## src/rtl/ftf_decoder_42.sv

```systemverilog
// Fibonacci transition-free (FTF) TSV codeword decoder: a 3-stage pipeline that turns a
// 42-bit codeword into its Fibonacci-weighted value and keeps saturating violation statistics.
`ifndef FBLEN42
`define FBLEN42 30
`endif

module ftf_decoder_42 #(
   parameter int CNT_W = 16
) (
   input  logic                 clock,
   input  logic                 reset_n,
   input  logic [41:0]          tsv_in,
   input  logic                 in_valid,
   input  logic                 cnt_clr,
   output logic [`FBLEN42-1:0]  data_out,
   output logic                 out_valid,
   output logic                 code_err,
   output logic                 viol_sticky,
   output logic [CNT_W-1:0]     viol_count
);

   localparam int DW = `FBLEN42;
   localparam logic [CNT_W-1:0] CNT_MAX = {CNT_W{1'b1}};

   // Weight of wire n: W[0]=W[1]=1, then each is the sum of the previous two.
   function automatic logic [DW-1:0] fibWeight(input int n);
      logic [DW-1:0] a;
      logic [DW-1:0] b;
      logic [DW-1:0] t;
      a = DW'(1);
      b = DW'(1);
      for (int k = 2; k <= n; k++) begin
         t = a + b;
         a = b;
         b = t;
      end
      return b;
   endfunction

   logic [41:0]   s1Data;
   logic          s1Valid;
   logic          s1Err;
   logic [DW-1:0] loSum;
   logic [DW-1:0] hiSum;
   logic [DW-1:0] s2Lo;
   logic [DW-1:0] s2Hi;
   logic          s2Valid;
   logic          s2Err;

   // Even pairs may not rise (0->1) and odd pairs may not fall (1->0) going up the bus.
   always_comb begin
      s1Err = 1'b0;
      for (int j = 0; j < 41; j++) begin
         if ((j % 2) == 0) begin
            if (!s1Data[j] && s1Data[j+1]) s1Err = 1'b1;
         end else begin
            if (s1Data[j] && !s1Data[j+1]) s1Err = 1'b1;
         end
      end
   end

   always_comb begin
      loSum = '0;
      hiSum = '0;
      for (int i = 0; i <= 20; i++) begin
         if (s1Data[i]) loSum = loSum + fibWeight(i);
      end
      for (int i = 21; i <= 41; i++) begin
         if (s1Data[i]) hiSum = hiSum + fibWeight(i);
      end
   end

   always_ff @(posedge clock) begin
      if (!reset_n) begin
         s1Data      <= '0;
         s1Valid     <= 1'b0;
         s2Lo        <= '0;
         s2Hi        <= '0;
         s2Valid     <= 1'b0;
         s2Err       <= 1'b0;
         data_out    <= '0;
         out_valid   <= 1'b0;
         code_err    <= 1'b0;
         viol_sticky <= 1'b0;
         viol_count  <= '0;
      end else begin
         s1Data    <= tsv_in;
         s1Valid   <= in_valid;
         s2Lo      <= loSum;
         s2Hi      <= hiSum;
         s2Valid   <= s1Valid;
         s2Err     <= s1Err;
         out_valid <= s2Valid;
         if (s2Valid) begin
            data_out <= s2Lo + s2Hi;
            code_err <= s2Err;
         end
         // Clear beats a violation exiting on the same edge.
         if (cnt_clr) begin
            viol_count  <= '0;
            viol_sticky <= 1'b0;
         end else if (s2Valid && s2Err) begin
            viol_sticky <= 1'b1;
            if (viol_count != CNT_MAX) viol_count <= viol_count + CNT_W'(1);
         end
      end
   end

endmodule

```

## config.mk

```make
export PLATFORM = asap7
export DESIGN_NAME = ftf_decoder_42
export DESIGN_NICKNAME = d
export VERILOG_FILES = /design/src/rtl/ftf_decoder_42.sv
export SDC_FILE = /design/constraint.sdc
export NUM_CORES = 1
export LEC_CHECK = 0
export BUFFER_PORTS_ARGS = -buffer_cell BUFx2_ASAP7_75t_R
export CAP_MARGIN = 20
export CORE_MARGIN = 1.5
export CORE_UTILIZATION = 48
export CORNER = WC
export DETAILED_ROUTE_END_ITERATION = 8
export PLACE_DENSITY = 0.67
export SYNTH_ARGS = -nofsm -noshare
export SYNTH_HDL_FRONTEND = slang
export SYNTH_SLANG_ARGS = --single-unit
```

## constraint.sdc

```tcl
# times in ps, capacitances in fF
create_clock -name clock -period 4410 [get_ports clock]
set_input_delay 882 -clock clock [delete_from_list [all_inputs] [get_ports clock]]
set_output_delay 882 -clock clock [all_outputs]
set_load 1 [all_outputs]
```

## asap7_excerpts/config.mk

```make
# Some lines of asap7/config.mk
# The design's config.mk overrides what is set with ?=.
export DONT_USE_CELLS          = *x1p*_ASAP7* *xp*_ASAP7*
export DONT_USE_CELLS          += SDF* ICG*
export IO_PLACER_H             ?= M4
export IO_PLACER_V             ?= M5
export MIN_ROUTING_LAYER       ?= M2
export MIN_CLK_ROUTING_LAYER   ?= M4
export MAX_ROUTING_LAYER       ?= M7
```

## asap7_excerpts/tech.lef

```lef
# Some lines of asap7/lef/asap7_tech_1x_201209.lef
LAYER M1
  TYPE ROUTING ;
  DIRECTION VERTICAL ;
  PITCH 0.036 ;
  WIDTH 0.018 ;
END M1
LAYER M2
  TYPE ROUTING ;
  DIRECTION HORIZONTAL ;
  WIDTH 0.018 ;
  PITCH 0.045 0.036 ;
END M2
LAYER M3
  TYPE ROUTING ;
  DIRECTION VERTICAL ;
  PITCH 0.036 ;
  WIDTH 0.018 ;
END M3
LAYER M4
  TYPE ROUTING ;
  DIRECTION HORIZONTAL ;
  PITCH 0.048 ;
  WIDTH 0.024 ;
END M4
LAYER M5
  TYPE ROUTING ;
  DIRECTION VERTICAL ;
  PITCH 0.048 ;
  WIDTH 0.024 ;
END M5
LAYER M6
  TYPE ROUTING ;
  DIRECTION HORIZONTAL ;
  PITCH 0.064 ;
  WIDTH 0.032 ;
END M6
LAYER M7
  TYPE ROUTING ;
  DIRECTION VERTICAL ;
  PITCH 0.064 ;
  WIDTH 0.032 ;
  TYPE ROUTING ;
  DIRECTION VERTICAL ;
END M7
# Some lines of asap7/lef/asap7sc7p5t_28_R_1x_220121a.lef
SITE asap7sc7p5t
  CLASS CORE ;
  SIZE 0.054 BY 0.270 ;
END asap7sc7p5t
```

## asap7_excerpts/setRC.tcl

```tcl
# Some lines of asap7/setRC.tcl
# kohm/um and fF/um, for estimates until the routed wires are extracted.
set_layer_rc -layer M2 -resistance 4.62311E-02 -capacitance 1.84542E-01
set_layer_rc -layer M3 -resistance 3.63251E-02 -capacitance 1.53955E-01
set_layer_rc -layer M4 -resistance 2.03083E-02 -capacitance 1.89434E-01
set_layer_rc -layer M5 -resistance 1.93005E-02 -capacitance 1.71593E-01
set_layer_rc -layer M6 -resistance 1.18619E-02 -capacitance 1.76146E-01
set_layer_rc -layer M7 -resistance 1.25311E-02 -capacitance 1.47030E-01
set_wire_rc -signal -resistance 3.23151E-02 -capacitance 1.73323E-01
set_wire_rc -clock -resistance 5.13971E-02 -capacitance 1.44549E-01
```

## asap7_excerpts/cells.lib

```liberty
/* An excerpt, not the whole library; the values are those that the flow read. It holds, for a
   selection of cell families, the type with the most total area after synthesis of the first run.
   Some cells of the worst setup path after synthesis of the first run are included. Some of that
   path's arcs have their delay table, in full. The other tables are samples, cut to their first
   index points. All files have the units and conditions of the first. Other cells, attributes and
   tables are omitted. */
/* asap7/lib/NLDM/asap7sc7p5t_AO_RVT_SS_nldm_211120.lib.gz */
library (asap7sc7p5t_AO_RVT_SS_nldm_211120) {
  delay_model : table_lookup;
  capacitive_load_unit (1,ff);
  leakage_power_unit : "1pW";
  time_unit : "1ps";
  voltage_unit : "1V";
  input_threshold_pct_fall : 50;
  input_threshold_pct_rise : 50;
  nom_temperature : 100;
  nom_voltage : 0.63;
  output_threshold_pct_fall : 50;
  output_threshold_pct_rise : 50;
  slew_lower_threshold_pct_fall : 10;
  slew_lower_threshold_pct_rise : 10;
  slew_upper_threshold_pct_fall : 90;
  slew_upper_threshold_pct_rise : 90;
  operating_conditions (PVT_0P63V_100C) {
    process : 1;
    temperature : 100;
    voltage : 0.63;
  }
  cell (AO21x1_ASAP7_75t_R) {
    area : 0.08748;
    leakage_power () {
      value : 1595.57;
    }
    pin (Y) {
      direction : output;
      function : "(A1 * A2) + (B)";
    }
    pin (A1) {
      direction : input;
      capacitance : 0.514506;
    }
    pin (A2) {
      direction : input;
      capacitance : 0.528252;
    }
    pin (B) {
      direction : input;
      capacitance : 0.529141;
    }
  }
}
/* asap7/lib/NLDM/asap7sc7p5t_INVBUF_RVT_SS_nldm_220122.lib.gz */
library (asap7sc7p5t_INVBUF_RVT_SS_nldm_211120) {
  lu_table_template (delay_template_7x7_x1) {
    variable_1 : input_net_transition;
    variable_2 : total_output_net_capacitance;
  }
  cell (BUFx3_ASAP7_75t_R) {
    area : 0.08748;
    pin (Y) {
      direction : output;
      function : "A";
      timing () {
        related_pin : "A";
        timing_sense : positive_unate;
        timing_type : combinational;
        cell_fall (delay_template_7x7_x1) {
          index_1 ("5, 10, 20, 40, 80, 160, 320");
          index_2 ("1.44, 2.88, 5.76, 11.52, 23.04, 46.08, 92.16");
          values ( \
            "24.8193, 28.1881, 33.8516, 43.8214, 62.7618, 100.097, 174.548", \
            "26.432, 29.8185, 35.4588, 45.4512, 64.3912, 101.754, 176.216", \
            "30.0864, 33.4763, 39.1304, 49.1311, 68.0859, 105.434, 179.877", \
            "37.0392, 40.4033, 46.0787, 56.0753, 74.8951, 112.239, 186.67", \
            "47.6339, 51.3206, 57.2445, 67.4644, 86.3942, 123.388, 197.774", \
            "61.529, 65.5229, 72.0153, 82.5057, 101.724, 138.992, 212.794", \
            "79.2514, 83.8899, 91.0093, 102.165, 121.673, 158.937, 233.361" \
          );
        }
      }
    }
    pin (A) {
      direction : input;
      capacitance : 0.587707;
    }
  }
}
/* asap7/lib/NLDM/asap7sc7p5t_SEQ_RVT_SS_nldm_220123.lib */
library (asap7sc7p5t_SEQ_RVT_SS_nldm_220123) {
  cell (DFFHQNx1_ASAP7_75t_R) {
    area : 0.2916;
    leakage_power () {
      value : 3148.24;
    }
    pin (QN) {
      direction : output;
      function : "IQN";
    }
    pin (CLK) {
      direction : input;
      capacitance : 0.446638;
    }
    pin (D) {
      direction : input;
      capacitance : 0.524726;
    }
    ff (IQN,IQNN) {
      clocked_on : "CLK";
      next_state : "!D";
    }
  }
}
/* asap7/lib/NLDM/asap7sc7p5t_SIMPLE_RVT_SS_nldm_211120.lib.gz */
library (asap7sc7p5t_SIMPLE_RVT_SS_nldm_211120) {
  lu_table_template (delay_template_7x7_x1) {
    variable_1 : input_net_transition;
    variable_2 : total_output_net_capacitance;
  }
  power_lut_template (power_template_7x7_x1) {
    variable_1 : input_transition_time;
    variable_2 : total_output_net_capacitance;
  }
  cell (AND2x4_ASAP7_75t_R) {
    area : 0.1458;
    pin (Y) {
      direction : output;
      function : "(A * B)";
      timing () {
        related_pin : "B";
        timing_sense : positive_unate;
        timing_type : combinational;
        cell_rise (delay_template_7x7_x1) {
          index_1 ("5, 10, 20, 40, 80, 160, 320");
          index_2 ("2.88, 5.76, 11.52, 23.04, 46.08, 92.16, 184.32");
          values ( \
            "26.8267, 32.4582, 42.4142, 61.3211, 98.4375, 172.419, 320.212", \
            "28.371, 33.9928, 43.9533, 62.8167, 99.9406, 173.908, 321.657", \
            "31.7077, 37.3114, 47.2811, 66.1384, 103.271, 177.245, 324.986", \
            "37.8685, 43.4613, 53.421, 72.3077, 109.435, 183.454, 331.225", \
            "46.6679, 52.425, 62.5623, 81.5753, 118.725, 192.673, 340.453", \
            "58.7975, 64.7971, 75.0238, 94.0764, 131.304, 205.325, 353.032", \
            "74.5627, 81.2622, 91.7229, 110.684, 147.715, 221.954, 369.944" \
          );
        }
      }
    }
    pin (A) {
      direction : input;
      capacitance : 0.952813;
    }
    pin (B) {
      direction : input;
      capacitance : 0.914873;
    }
  }
  cell (OR5x1_ASAP7_75t_R) {
    area : 0.11664;
    pin (Y) {
      direction : output;
      function : "(A) + (B) + (C) + (D) + (E)";
      timing () {
        related_pin : "D";
        timing_sense : positive_unate;
        timing_type : combinational;
        cell_fall (delay_template_7x7_x1) {
          index_1 ("5, 10, 20, 40, 80, 160, 320");
          index_2 ("0.72, 1.44, 2.88, 5.76, 11.52, 23.04, 46.08");
          values ( \
            "69.546, 76.6316, 87.8139, 105.88, 136.812, 193.92, 305.612", \
            "70.6704, 77.7571, 88.9359, 107.023, 137.926, 195.044, 306.767", \
            "72.6214, 79.7066, 90.896, 108.955, 139.894, 196.992, 308.696", \
            "75.9131, 82.9926, 94.1743, 112.245, 143.154, 200.287, 311.997", \
            "81.584, 88.6694, 99.8168, 117.873, 148.839, 205.947, 317.661", \
            "89.0666, 96.4455, 108.16, 126.682, 158.154, 215.469, 327.197", \
            "99.0578, 106.962, 119.133, 138.457, 170.528, 228.652, 341.015" \
          );
        }
      }
    }
    pin (A) {
      direction : input;
      capacitance : 0.483058;
    }
    pin (B) {
      direction : input;
      capacitance : 0.434739;
    }
    pin (C) {
      direction : input;
      capacitance : 0.433194;
    }
    pin (D) {
      direction : input;
      capacitance : 0.434474;
    }
    pin (E) {
      direction : input;
      capacitance : 0.47167;
    }
  }
  cell (XNOR2x2_ASAP7_75t_R) {
    area : 0.16038;
    leakage_power () {
      value : 3279.96;
    }
    pin (Y) {
      direction : output;
      function : "(A * B) + (!A * !B)";
      internal_power () {
        related_pin : "B";
        when : "!A";
        rise_power (power_template_7x7_x1) {
          index_1 ("5, 10");
          index_2 ("1.44, 2.88");
          values ( \
            "0.379542, 0.384957", \
            "0.376069, 0.38137" \
          );
        }
      }
    }
    pin (A) {
      direction : input;
      capacitance : 0.902191;
    }
    pin (B) {
      direction : input;
      capacitance : 0.858791;
    }
  }
}
```

# ---- After elaboration in Yosys (flattened, before gate mapping)
# Cells that the tools add are included.
dict set report word_totals {
  ram_bits 0
  mem_bits_ro 0
  wordCells 203
  n_memories 0
  out_inout_bits 49
  latchBits 0
  register_bits 154
}
dict set report op_classes {
  mul 0
  n_reduce_logical 65
  bitwise_logic 1
  n_addsub 42
  n_shift 0
  eq_ne 1
  n_div 0
  mux 83
  n_lt_le_gt_ge 0
}
# cell n
set op_table {}
lappend op_table {{30-bit two-way mux} 40}
lappend op_table {{30-bit by 10-bit adder with 30-bit output (second input constant)} 2}
lappend op_table {{30-bit by 13-bit adder with 30-bit output (second input constant)} 2}
lappend op_table {{30-bit by 17-bit adder with 30-bit output (second input constant)} 2}
lappend op_table {{30-bit by 19-bit adder with 30-bit output (second input constant)} 2}
lappend op_table {{30-bit by 2-bit adder with 30-bit output (second input constant)} 2}
lappend op_table {{30-bit by 22-bit adder with 30-bit output (second input constant)} 2}
lappend op_table {{30-bit by 24-bit adder with 30-bit output (second input constant)} 2}
lappend op_table {{30-bit by 26-bit adder with 30-bit output (second input constant)} 2}
lappend op_table {{30-bit by 28-bit adder with 30-bit output (second input constant)} 2}
lappend op_table {{30-bit by 4-bit adder with 30-bit output (second input constant)} 2}
lappend op_table {{30-bit by 6-bit adder with 30-bit output (second input constant)} 2}
lappend op_table {{30-bit by 8-bit adder with 30-bit output (second input constant)} 2}
lappend op_table {{1-bit logical AND} 42}
lappend op_table {{1-bit two-way mux} 42}
lappend op_table {{30-bit by 1-bit adder with 30-bit output (second input constant)} 1}
lappend op_table {{30-bit by 11-bit adder with 30-bit output (second input constant)} 1}
lappend op_table {{30-bit by 12-bit adder with 30-bit output (second input constant)} 1}
lappend op_table {{30-bit by 14-bit adder with 30-bit output (second input constant)} 1}
lappend op_table {{30-bit by 15-bit adder with 30-bit output (second input constant)} 1}
lappend op_table {{30-bit by 16-bit adder with 30-bit output (second input constant)} 1}
lappend op_table {{30-bit by 18-bit adder with 30-bit output (second input constant)} 1}
lappend op_table {{30-bit by 20-bit adder with 30-bit output (second input constant)} 1}
lappend op_table {{30-bit by 21-bit adder with 30-bit output (second input constant)} 1}
lappend op_table {{15 further kinds} 35}

# ---- Longest topological paths before layout
# Gate-level depths: netlist of the first run.
dict set report depth {
  ltp_word 43
  depth_mapped 45
  depth_no_buf 39
}

# ---- Worst setup path after synthesis of the first run
# OpenSTA, ideal clock, no wires.
dict set report synth_path {
  path_type {reg-to-reg}
  from {register s1Data[22]}
  to {register s2Hi[28]}
  arrival_time_ps 2315.5
  path_stages_with_launch 45
  required_ps 4382.4
  setup_time_ps 27.6
  setup_slack_ps 2066.9
  synth_period_minus_slack_ps 2343.1
  path_cell_list {DFFHQNx1 -> BUFx6f -> INVx2 -> BUFx2 -> FAx1 -> BUFx2 -> INVx1 -> AO31x2 -> AO21x1 -> AO21x1 -> OA211x2 -> BUFx3 -> AND2x2 -> OR5x1 -> AOI211x1 -> AO221x2 -> XNOR2x2 -> AO211x2 -> [9 not listed] -> XNOR2x1 -> OR4x1 -> OAI21x1 -> XNOR2x2 -> AND5x1 -> OR3x1 -> AO221x1 -> NAND3x2 -> AOI211x1 -> OR5x1 -> XNOR2x2 -> OA31x2 -> AND4x1 -> OR4x1 -> AND5x1 -> AO31x2 -> XOR2x1 -> AND2x4}
}
dict set report synth_between {
  elab_chain_len 39
}
# element line
set synth_lines {}
lappend synth_lines {{start, declared} 40} ;# logic [41:0] s1Data;
lappend synth_lines {{start signal, assigned} 87} ;# s1Data <= tsv_in;
lappend synth_lines {{30-bit two-way mux *} 69} ;# if (s1Data[i]) hiSum = hiSum + fibWeight(i);
lappend synth_lines {{30-bit by 16-bit adder with 30-bit output} 69}
lappend synth_lines {{30-bit two-way mux *} 69}
lappend synth_lines {{30-bit by 17-bit adder with 30-bit output} 69}
lappend synth_lines {{30-bit two-way mux *} 69}
lappend synth_lines {{30-bit by 17-bit adder with 30-bit output} 69}
lappend synth_lines {{30-bit two-way mux *} 69}
lappend synth_lines {{30-bit by 18-bit adder with 30-bit output} 69}
lappend synth_lines {{[23 not listed]} n/a}
lappend synth_lines {{30-bit by 26-bit adder with 30-bit output} 69}
lappend synth_lines {{30-bit two-way mux *} 69}
lappend synth_lines {{30-bit by 27-bit adder with 30-bit output} 69}
lappend synth_lines {{30-bit two-way mux *} 69}
lappend synth_lines {{30-bit by 28-bit adder with 30-bit output} 69}
lappend synth_lines {{30-bit two-way mux *} 69}
lappend synth_lines {{30-bit by 28-bit adder with 30-bit output} 69}
lappend synth_lines {{30-bit two-way mux *} 69}
lappend synth_lines {{end signal, assigned} 90} ;# s2Hi <= hiSum;
lappend synth_lines {{end, declared} 46} ;# logic [DW-1:0] s2Hi;
# Every way passes the cells marked *; elsewhere a longest branch is shown, timed or not.
# A chain may end at the register's enable or synchronous reset.

# ---- Final worst setup path of the first run
# Ends and elaborated chain as after synthesis.

# ---- The excerpt's cells in the synthesized netlist of the first run
# lib_cell n area_um2
set synth_cells_by_type {}
lappend synth_cells_by_type {XNOR2x2 264 42.340}
lappend synth_cells_by_type {DFFHQNx1 139 40.532}
lappend synth_cells_by_type {AO21x1 243 21.258}
lappend synth_cells_by_type {OR5x1 15 1.750}
lappend synth_cells_by_type {BUFx3 10 0.875}
lappend synth_cells_by_type {AND2x4 2 0.292}
lappend synth_cells_by_type {{types not in the excerpt (50)} 2116 222.928}
lappend synth_cells_by_type {{all cells} 2789 329.975}

# ---- Worst setup path after synthesis of the first run, arc by arc
# OpenSTA, ideal clock, no wires.
dict set report synth_path_start {
  path_type {reg-to-reg}
  launch_clock_arrival_ps 0.0
}
# lib_cell pins edges input_slew_ps fanout output_load_fF arc_delay_ps
set synth_path_arcs {}
lappend synth_path_arcs {DFFHQNx1 CLK->QN rise->fall 0.0 2 1.57 76.6}
lappend synth_path_arcs {BUFx6f A->Y fall->fall 41.4 10 7.30 41.0}
lappend synth_path_arcs {INVx2 A->Y fall->rise 20.2 8 5.04 26.4}
lappend synth_path_arcs {BUFx2 A->Y rise->rise 39.2 10 6.78 54.7}
lappend synth_path_arcs {FAx1 B->SN rise->rise 53.6 2 0.99 72.4}
lappend synth_path_arcs {BUFx2 A->Y rise->rise 76.3 10 7.54 67.0}
lappend synth_path_arcs {INVx1 A->Y rise->fall 59.7 2 1.73 29.9}
lappend synth_path_arcs {AO31x2 B->Y fall->fall 31.6 1 0.51 34.2}
lappend synth_path_arcs {AO21x1 A1->Y fall->fall 10.0 4 2.82 43.3}
lappend synth_path_arcs {AO21x1 A2->Y fall->fall 35.1 3 1.27 40.5}
lappend synth_path_arcs {OA211x2 C->Y fall->fall 20.9 1 0.59 56.9}
lappend synth_path_arcs {BUFx3 A->Y fall->fall 20.1 6 4.48 36.7}
lappend synth_path_arcs {{[21 not listed]} n/a n/a n/a n/a n/a n/a}
lappend synth_path_arcs {AO221x1 A2->Y fall->fall 28.4 2 2.63 62.8}
lappend synth_path_arcs {NAND3x2 C->Y fall->rise 37.8 3 2.55 36.4}
lappend synth_path_arcs {AOI211x1 A2->Y rise->fall 41.4 5 2.50 48.9}
lappend synth_path_arcs {OR5x1 D->Y fall->fall 65.5 2 2.18 92.3}
lappend synth_path_arcs {XNOR2x2 B->Y fall->rise 41.9 1 0.81 50.5}
lappend synth_path_arcs {OA31x2 A1->Y rise->rise 15.8 6 4.04 53.4}
lappend synth_path_arcs {AND4x1 C->Y rise->rise 38.9 1 0.50 47.6}
lappend synth_path_arcs {OR4x1 C->Y rise->rise 20.2 2 0.94 27.8}
lappend synth_path_arcs {AND5x1 B->Y rise->rise 19.4 1 0.94 58.7}
lappend synth_path_arcs {AO31x2 A3->Y rise->rise 28.5 2 2.57 40.1}
lappend synth_path_arcs {XOR2x1 A->Y rise->rise 29.9 1 0.91 34.6}
lappend synth_path_arcs {AND2x4 B->Y rise->rise 26.7 1 0.52 29.2}
dict set report synth_capture {
  arrival_time_ps 2315.5
  required_ps 4382.4
  setup_slack_ps 2066.9
}

==> results.yml, run 1 <==
cells_and_area:
  fin_util: 0.503
  layout.nets: 2822
  final_cells: 3019
  final_cell_mix: "264 x XNOR2x2, 243 x AO21x1, 225 x AND2x2"
  n_fill_cell: 3522
  drive_gt1_frac: 0.428
  area_growth_pct: 3.53
  layout_commonest_cell: "XNOR2x2"
  antennaDiodeCount: 0
sta:
  slew_viol_final: 0
  hold_violations: 0
  timing.fmax_mhz: 369
  setup_viol: 0
  rsz0062_at_grt: "no"
  clock_skew_ps: 15.9
  tns_ps: 0
  fin_crit_sh: 0.615
  min_period_ps: 2710
  slew-limit-headroom: 0.212
  worst_hold_slack_ps: 77.9
  worst_pin_slew_ps: 252
routing:
  via_per_inst: 7.88
  first_pass_iters: 4
  wl_mm: 6.03
  drtIter0Drc: 535
  via_count: 23800
  routedWlPerCell_um: 2.00
  drc_errors: 0
  ant_nets: 0
placement:
  port_buffers: 94
  gp_congestion: 0.566
  dpl.hpwl_mm: 4.88
  post-place-cells: 2987
synthesis:
  synth.distinct_cells: 56
  syn_area_um2: 330
  synth-warning-count: 1
  async_reset_ff_frac: 0
  yosysSeqAreaShare: 0.123
  syn_nets: 2846
  synth_area_per_cell_um2: 0.118
  synth_cells: 2789
  ys_seq_elements: 139
  ys.flop_type: "DFFHQNx1"
global_routing:
  grt_start_max_net_pins: 66
  grt_pass1_vias: 21800
  grtUsageTotal: 0.0833
  grt_first_pass_wirelength_mm: 10.0
  overflow: 0
floorplanning:
  die-area_um2: 854
  ios: 95
  dieWidth_um: 29.2
  dieHeight_um: 29.2
  core_area_um2: 679
  rows: 96
  start_util: 0.486
setup_path:
  arrival_ps: 2811
  required_ps: 4510
  slowest_delay_ps: 203
  end_kind: "register"
  crit_type: "reg -> reg"
  crit_fanout: 38
  crit_top_cell: "XNOR2x2"
  start_kind: "register"
  critPathSlowestCell: "FAx1"
clock_network:
  clk_latency_ps: 125
  cts_buffers: 17
  cts_tree: "built"
  clock_path_buffers: 2
  post-cts-setup-buffers: 0
  cts.repair.resized: 0
  postCtsHoldBufs: 0
  htreeDepth: 4
  cts_sinks: 139
  path_clk_slew_ps: 21
  root_buffer: "BUFx8"
power:
  combPwrFrac: 0.809
  p_sw_uw: 194
  p_int_uw: 258
  max-vdd-ir-drop_uv: 689
  p_sw_frac: 0.426
  clkPwrFrac: 0.093
  power_density_mw_per_mm2: 1330
  seq_power_share: 0.097
  p_leak_nw: 3850
worst_hold_path:
  hold_class: "reg -> reg"
job:
  cap_violations: 0
outcome:
  status: "complete, no violations"
==> final timing paths <==
| path | from | endpoint | slack, ps | cells after the start |
|---|---|---|---|---|
| setup reg to reg | s1Data[22]$_SDFF_PN0_ | s2Hi[28]$_SDFF_PN0_ | 1700 | 39 |
| hold reg to reg | s1Valid$_SDFF_PN0_ | s2Valid$_SDFF_PN0_ | 78 | 1 |
| setup / recovery | s1Data[22]$_SDFF_PN0_ | s2Hi[28]$_SDFF_PN0_ | 1700 | 39 |
| hold / removal | s1Valid$_SDFF_PN0_ | s2Valid$_SDFF_PN0_ | 78 | 1 |
==> cells in the mapped netlist (5+ instances only) <==
master	n	area (µm²)
FAx1	11	2.25
BUFx3	10	0.875
NAND3x1	29	4.65
AO211x2	24	5.60
AND5x1	22	2.57
OR2x2	68	5.95
AO21x1	243	21.3
AOI22x1	19	2.77
OR5x1	15	1.75
OA21x2	106	10.8
AO22x1	21	2.76
NAND2x1	213	18.6
BUFx2	146	10.6
XOR2x2	130	20.8
OA31x2	18	3.94
OA211x2	91	10.6
AO32x1	21	2.45
OAI21x1	57	6.65
OAI22x1	6	0.875
OA33x2	5	0.729
OA22x2	7	1.02
OR3x1	137	12.0
INVx1	164	7.17
XNOR2x1	6	1.05
NOR3x1	30	4.81
NOR2x1	112	9.80
AND4x1	42	4.29
AOI221x1	11	2.25
DFFHQNx1	139	40.5
AO221x1	35	5.10
MAJx2	38	4.99
AOI21x1	61	7.12
AND3x1	123	10.8
AO31x2	20	4.67
OR4x1	53	5.41
XNOR2x2	264	42.3
AND2x2	225	19.7
AOI211x1	29	5.07
==> worst max-delay path, delay by kind of cell (launching register included) <==
kind | cells | cell delay (ps)
buffers and inverters | 2 | 176
and+or+nand+nor | 13 | 695
xor gates and xnor gates | 9 | 582
AOI/OAI and AO/OA | 14 | 833
adders and majority gates | 1 | 203
DFF | 1 | 186
==> flip-flops by register name (all words and copies together), names as in the netlist <==
name         cells
s2Hi            30
viol_sticky      1
data_out        30
s2Lo            15
out_valid        1
viol_count      16
s1Valid          1
s1Data          42
s2Valid          1
code_err         1
s2Err            1
==> area by class of cell <==
type,instances,area (µm²),area share
clock buffer,24,7.12,0.0208
clock inverter,8,0.962,0.00282
inverter,169,7.49,0.0219
multi-input combinational,2318,270,0.789
sequential,139,40.7,0.119
tap,241,7.03,0.0206
timing repair buffer,120,8.79,0.0257
==> per-layer routing <==
metal	track usage	up-vias	part of all wire	routed length [µm]
M7	0	-	0	0
M6	0	0	0.00066	4
M5	0.0127	6	0.012	71
M4	0.0144	80	0.055	334
M3	0.184	858	0.53	3220
M2	0.189	13000	0.40	2400
M1	-	9839	-	-
==> kinds of logic (layout without fill, tap and decap cells) <==
| logic type | after synthesis | after routing | share of synthesized area |
|---|---|---|---|
| fa+ha+maj | 49 | 49 | 0.0219 |
| buf+inv | 332 | 321 | 0.0604 |
| xor+xnor | 403 | 403 | 0.196 |
| compound gates | 789 | 789 | 0.291 |
| flops | 139 | 139 | 0.123 |
| simple gates | 1077 | 1077 | 0.307 |
==> metrics by stage <==
step | power [mW] | instance area, µm² | setup WS (ps)
after global routing | 0.476 | 342 | 1595
final | 0.456 | 342 | 1700
after floorplan | 0.391 | 330 | 2067
after global placement | 0.410 | 334 | 1752
after detailed placement | 0.415 | 334 | 1703
after CTS | 0.457 | 342 | 1714
==> power by group through the flow <==
stage,clock network (mW),logic [mW],registers (mW)
2_1_floorplan,0,0.347,0.0434
3_3_place_gp,0,0.365,0.0451
3_5_place_dp,0,0.370,0.0453
4_1_cts,0.0432,0.370,0.0443
5_1_grt,0.0441,0.387,0.0448
6_report,0.0426,0.369,0.0444
(Power assumes the default switching activity.)
==> run 2: changes to the inputs <==
clock period = 2710 ps   (was 4410 ps; I/O delays follow)
==> run 2 against run 1 <==
Compared with the run above: combinational power is 63% higher; critical path type unchanged; highest routed layer is now M5; power is 63% higher; via count fell by 0.17%.
==> results.yml, run 2 (synthesized netlist as in run 1, its figures left out) <==
cells_and_area:
  fin_area_um2: 342
  largestRegisters: "s1Data x42, data_out x30, s2Hi x30"
  layout_commonest_cell: "XNOR2x2"
  area_growth_pct: 3.71
  largest_reg_flops: 42
  final_cell_mix: "264 x XNOR2x2, 243 x AO21x1, 225 x AND2x2"
  final_cells: 3022
  regMostFlops: "s1Data"
  layout.nets: 2825
  drive_gt1_frac: 0.428
  n_fill_cell: 3475
  antennaDiodeCount: 0
floorplanning:
  dieHeight_um: 29.2
  core_area_um2: 679
  rows: 96
  start_util: 0.486
  ios: 95
  dieWidth_um: 29.2
  die-area_um2: 854
placement:
  gp_congestion: 0.565
  dpl.hpwl_mm: 4.93
  placed_cell_area_um2: 334
  pre_cts_slack_ps: 168
  post-place-cells: 2990
  port_buffers: 94
setup_path:
  reg2reg_depth: 38
  r2r_start: "s1Data[24]$_SDFF_PN0_"
  critical_path.top_delay_family: "compound AO/OA/AOI/OAI gates"
  crit_type: "reg -> reg"
  rr_endpoint: "s2Hi[28]$_SDFF_PN0_"
  end_kind: "register"
  slowest_delay_ps: 214
  crit_fanout: 18
  required_ps: 2804
  arrival_ps: 2649
  crit_top_cell: "XNOR2x2"
  critPathSlowestCell: "FAx1"
  path_buf_inv: 1
  start_kind: "register"
  rrSetupSlack_ps: 155
sta:
  timing.fmax_mhz: 391
  slew-limit-headroom: 0.194
  min_period_ps: 2555
  clock_skew_ps: 9.88
  setup_viol: 0
  fin_crit_sh: 0.943
  worst_pin_slew_ps: 258
  slew_viol_final: 0
  tns_ps: 0
  hold_violations: 0
  rsz0062_at_grt: "no"
  final.setup.worst_slack_ps: 155
power:
  p_leak_nw: 3870
  power.total_uw: 743
  max-vdd-ir-drop_uv: 1160
  power_density_mw_per_mm2: 2170
clock_network:
  cts_buffers: 17
  clock_path_buffers: 2
  path_clk_slew_ps: 21
  postCtsHoldBufs: 0
  cts_tree: "built"
  root_buffer: "BUFx8"
  post-cts-setup-buffers: 0
  cts.repair.resized: 0
  clk_latency_ps: 118
  htreeDepth: 4
  cts_sinks: 139
worst_hold_path:
  holdPathStages: 1
  hold_path_end: "s2Valid$_SDFF_PN0_"
  hold_start: "s1Valid$_SDFF_PN0_"
  hold_class: "reg -> reg"
routing:
  wl_mm: 6.08
  routedWlPerCell_um: 2.01
  via_per_inst: 7.86
  drc_errors: 0
  via_count: 23800
  first_pass_iters: 4
  ant_nets: 0
  drtIter0Drc: 603
outcome:
  status: "complete, no violations"
global_routing:
  grt_start_max_net_pins: 71
  grt_pass1_vias: 22000
  grtUsageTotal: 0.0842
  overflow: 0
  grt_first_pass_wirelength_mm: 10.1
job:
  cap_violations: 0
-- run 2: cell count changes in the layout (fill, tap and decap cells not counted) --
cell | before | now
INVx6 | 1 | 2
BUFx3 | 1 | 2
BUFx10 | 4 | 7
INVx3 | 4 | 2
INVx5 | 3 | 2
BUFx4f | 1 | 0
BUFx2 | 118 | 120
-- run 2: worst max path at each step --
stage | start | end | slack (ps) | cells past startpoint
floorplan | s1Data[22]$_SDFF_PN0_ | s2Hi[28]$_SDFF_PN0_ | 367 | 44
global placement | s1Data[22]$_SDFF_PN0_ | s2Hi[28]$_SDFF_PN0_ | 215 | 38
detailed placement | s1Data[24]$_SDFF_PN0_ | s2Hi[28]$_SDFF_PN0_ | 168 | 38
CTS | s1Data[24]$_SDFF_PN0_ | s2Hi[28]$_SDFF_PN0_ | 173 | 38
global route | s1Data[22]$_SDFF_PN0_ | s2Hi[28]$_SDFF_PN0_ | 62 | 38
finish | s1Data[24]$_SDFF_PN0_ | s2Hi[28]$_SDFF_PN0_ | 155 | 38
-- run 2: per-stage QoR --
stage	util	hold WS (ps)
6_report	0.504	80.1
5_1_grt	0.504	84.4
4_1_cts	0.504	78.5
3_5_place_dp	0.492	73.9
3_3_place_gp	0.492	80.6
2_1_floorplan	-	71.7
-- run 2: layout make-up --
type                    instances  area, µm²  share of cell area
multi-input cells            2318        270               0.788
flip-flops and latches        139       40.7               0.119
repair buffers                123       9.03              0.0264
clock buffers                  26       7.61              0.0222
inverters                     169       7.49              0.0219
well taps                     241       7.03              0.0205
clock inverters                 6      0.831             0.00243
-- run 2: report_power, final --
part	internal (mW)	switching (mW)	leakage [nW]
clock	0.0484	0.0230	177
combinational	0.310	0.286	3300
sequential	0.0635	0.00762	390
total	0.422	0.317	3870
-- run 2: layer usage --
| metal | wire [µm] | GRT usage | share of wire |
|---|---|---|---|
| M7 | 0 | 0 | 0 |
| M6 | 0 | 0 | 0 |
| M5 | 91 | 0.0141 | 0.015 |
| M4 | 322 | 0.0132 | 0.053 |
| M3 | 3240 | 0.188 | 0.53 |
| M2 | 2420 | 0.188 | 0.40 |
==> run 3: changes to the inputs <==
--- a/config.mk
+++ b/config.mk
@@ -8,9 +8,11 @@
 export BUFFER_PORTS_ARGS = -buffer_cell BUFx2_ASAP7_75t_R
 export CAP_MARGIN = 20
+export CELL_PAD_IN_SITES_DETAIL_PLACEMENT = 0
+export CELL_PAD_IN_SITES_GLOBAL_PLACEMENT = 1
 export CORE_MARGIN = 1.5
 export CORE_UTILIZATION = 48
 export CORNER = WC
 export DETAILED_ROUTE_END_ITERATION = 8
-export PLACE_DENSITY = 0.67
+export PLACE_DENSITY_LB_ADDON = 0.1
 export SYNTH_ARGS = -nofsm -noshare
 export SYNTH_HDL_FRONTEND = slang
==> constraint.sdc (replaced) <==
# times in ps, capacitances in fF
create_clock -name clock -period 2710 [get_ports clock]
set_input_delay 271 -clock clock [delete_from_list [all_inputs] [get_ports clock]]
set_output_delay 271 -clock clock [all_outputs]
set_load 1 [all_outputs]
==> run 3 against run 2 <==
Compared with the run above: fmax decreased by 1.8%; combinational power about the same; critical path depth unchanged; final cell count increased by 0.17%; flip-flop and latch count unchanged; largest cell class unchanged.
==> results.yml, run 3 (synthesized netlist as in run 1, its figures left out) <==
setup_path:
  start_kind: "register"
  crit_type: "reg -> reg"
  reg2reg_depth: 38
  slowest_delay_ps: 217
  rrSetupSlack_ps: 108
  rr_endpoint: "s2Hi[28]$_SDFF_PN0_"
  required_ps: 2807
  crit_fanout: 18
  r2r_start: "s1Data[24]$_SDFF_PN0_"
  end_kind: "register"
  arrival_ps: 2699
  crit_top_cell: "XNOR2x2"
  critPathSlowestCell: "FAx1"
worst_hold_path:
  hold_class: "reg -> reg"
  hold_path_end: "s2Valid$_SDFF_PN0_"
  hold_start: "s1Valid$_SDFF_PN0_"
  holdPathStages: 1
sta:
  hold_violations: 0
  setup_viol: 0
  slew_viol_final: 0
  fin_crit_sh: 0.960
  tns_ps: 0
  rsz0062_at_grt: "no"
  worst_pin_slew_ps: 253
  clock_skew_ps: 13.8
  slew-limit-headroom: 0.209
  min_period_ps: 2602
  worst_hold_slack_ps: 74.7
  timing.fmax_mhz: 384
floorplanning:
  core_area_um2: 679
  start_util: 0.486
  dieWidth_um: 29.2
  ios: 95
  dieHeight_um: 29.2
  rows: 96
  die-area_um2: 854
cells_and_area:
  layout_commonest_cell: "XNOR2x2"
  fin_area_um2: 342
  antennaDiodeCount: 0
  area_growth_pct: 3.68
  largestRegisters: "s1Data x42, data_out x30, s2Hi x30"
  n_fill_cell: 3651
  fin_util: 0.504
  final_cell_mix: "264 x XNOR2x2, 243 x AO21x1, 225 x AND2x2"
  largest_reg_flops: 42
  layout.nets: 2830
  regMostFlops: "s1Data"
  drive_gt1_frac: 0.429
clock_network:
  cts_sinks: 139
  post-cts-setup-buffers: 0
  root_buffer: "BUFx8"
  cts.repair.resized: 0
  htreeDepth: 4
  cts_tree: "built"
  cts_buffers: 17
  path_clk_slew_ps: 22
  postCtsHoldBufs: 0
  clock_path_buffers: 2
  clk_latency_ps: 121
power:
  seq_power_share: 0.097
  power_density_mw_per_mm2: 2160
  combPwrFrac: 0.812
  p_leak_nw: 3860
  clkPwrFrac: 0.091
  max-vdd-ir-drop_uv: 998
  p_sw_frac: 0.429
  power.total_uw: 738
  p_sw_uw: 316
  p_int_uw: 417
routing:
  wl_mm: 6.37
  wl_m2_mm: 2.59
  via_count: 23900
  via_per_inst: 7.90
  m4_length_um: 265
  drc_errors: 0
  routedWlPerCell_um: 2.10
  first_pass_iters: 4
  ant_nets: 0
  drtIter0Drc: 546
  wl_m3_mm: 3.41
global_routing:
  grt_first_pass_wirelength_mm: 10.4
  grtUsageTotal: 0.0877
  grt_start_max_net_pins: 67
  grt_pass1_vias: 21700
  overflow: 0
placement:
  placed_cell_area_um2: 334
  dpl.hpwl_mm: 5.16
  port_buffers: 94
  gp_congestion: 0.556
outcome:
  status: "complete, no violations"
job:
  cap_violations: 0
run 3: cell types whose count changed in the layout (fill, tap and decap cells not counted):
cell,delta
CKINVDCx5p33,+1
BUFx3,-2
BUFx5,+1
BUFx10,-5
INVx3,+3
INVx6,-1
BUFx2,+8
run 3: worst max path at each step:
stage | slack (ps) | startpoint | end | cells after the start
after global placement | 157 | s1Data[24]$_SDFF_PN0_ | s2Hi[28]$_SDFF_PN0_ | 38
after floorplan | 367 | s1Data[22]$_SDFF_PN0_ | s2Hi[28]$_SDFF_PN0_ | 44
after detailed placement | 111 | s1Data[24]$_SDFF_PN0_ | s2Hi[28]$_SDFF_PN0_ | 38
final | 108 | s1Data[24]$_SDFF_PN0_ | s2Hi[28]$_SDFF_PN0_ | 38
after global routing | 1 | s1Data[24]$_SDFF_PN0_ | s2Hi[27]$_SDFF_PN0_ | 38
after CTS | 114 | s1Data[24]$_SDFF_PN0_ | s2Hi[28]$_SDFF_PN0_ | 38
run 3: metrics by stage:
step | worst slack (ps) | cells
5_1_grt | 1.06 | 3027
3_5_place_dp | 111 | 2995
2_1_floorplan | 367 | 2789
4_1_cts | 114 | 3027
6_report | 108 | 3027
3_3_place_gp | 157 | 2995
run 3: area by class of cell:
class                           instances  area, µm²  share of cell area
Clock buffer                           23       6.74              0.0197
Inverter                              169       7.49              0.0219
Timing Repair Buffer                  128       9.40              0.0275
Multi-Input combinational cell       2318        270               0.788
Sequential cell                       139       40.7               0.119
Clock inverter                          9       1.25             0.00366
Tap cell                              241       7.03              0.0205
run 3: metal layers:
metal | vias up | GRT usage | share of wire
M3 | 787 | 0.196 | 0.53
M2 | 13200 | 0.198 | 0.41
M5 | 0 | 0.0163 | 0.018
M4 | 94 | 0.0102 | 0.042
M1 | 9850 | - | -
M6 | 0 | 0 | 0
M7 | - | 0 | 0
run 3: worst max-delay path, delay by kind of cell, from the launching register on:
kind                     cells  cell delay, ps
AO/OA/AOI/OAI               14             834
AND/OR/NAND/NOR             13             697
XOR/XNOR                     9             607
adder cells (fa/ha/maj)      1             217
flip-flops                   1             131
buffers and inverters        1              81
run 3: power by group through the flow:
stage,logic [mW],registers (mW),clock network [mW]
final,0.599,0.0716,0.0670
after global routing,0.630,0.0722,0.0696
after detailed placement,0.601,0.0731,0
after CTS,0.602,0.0716,0.0679
after global placement,0.597,0.0729,0
after floorplan,0.563,0.0703,0
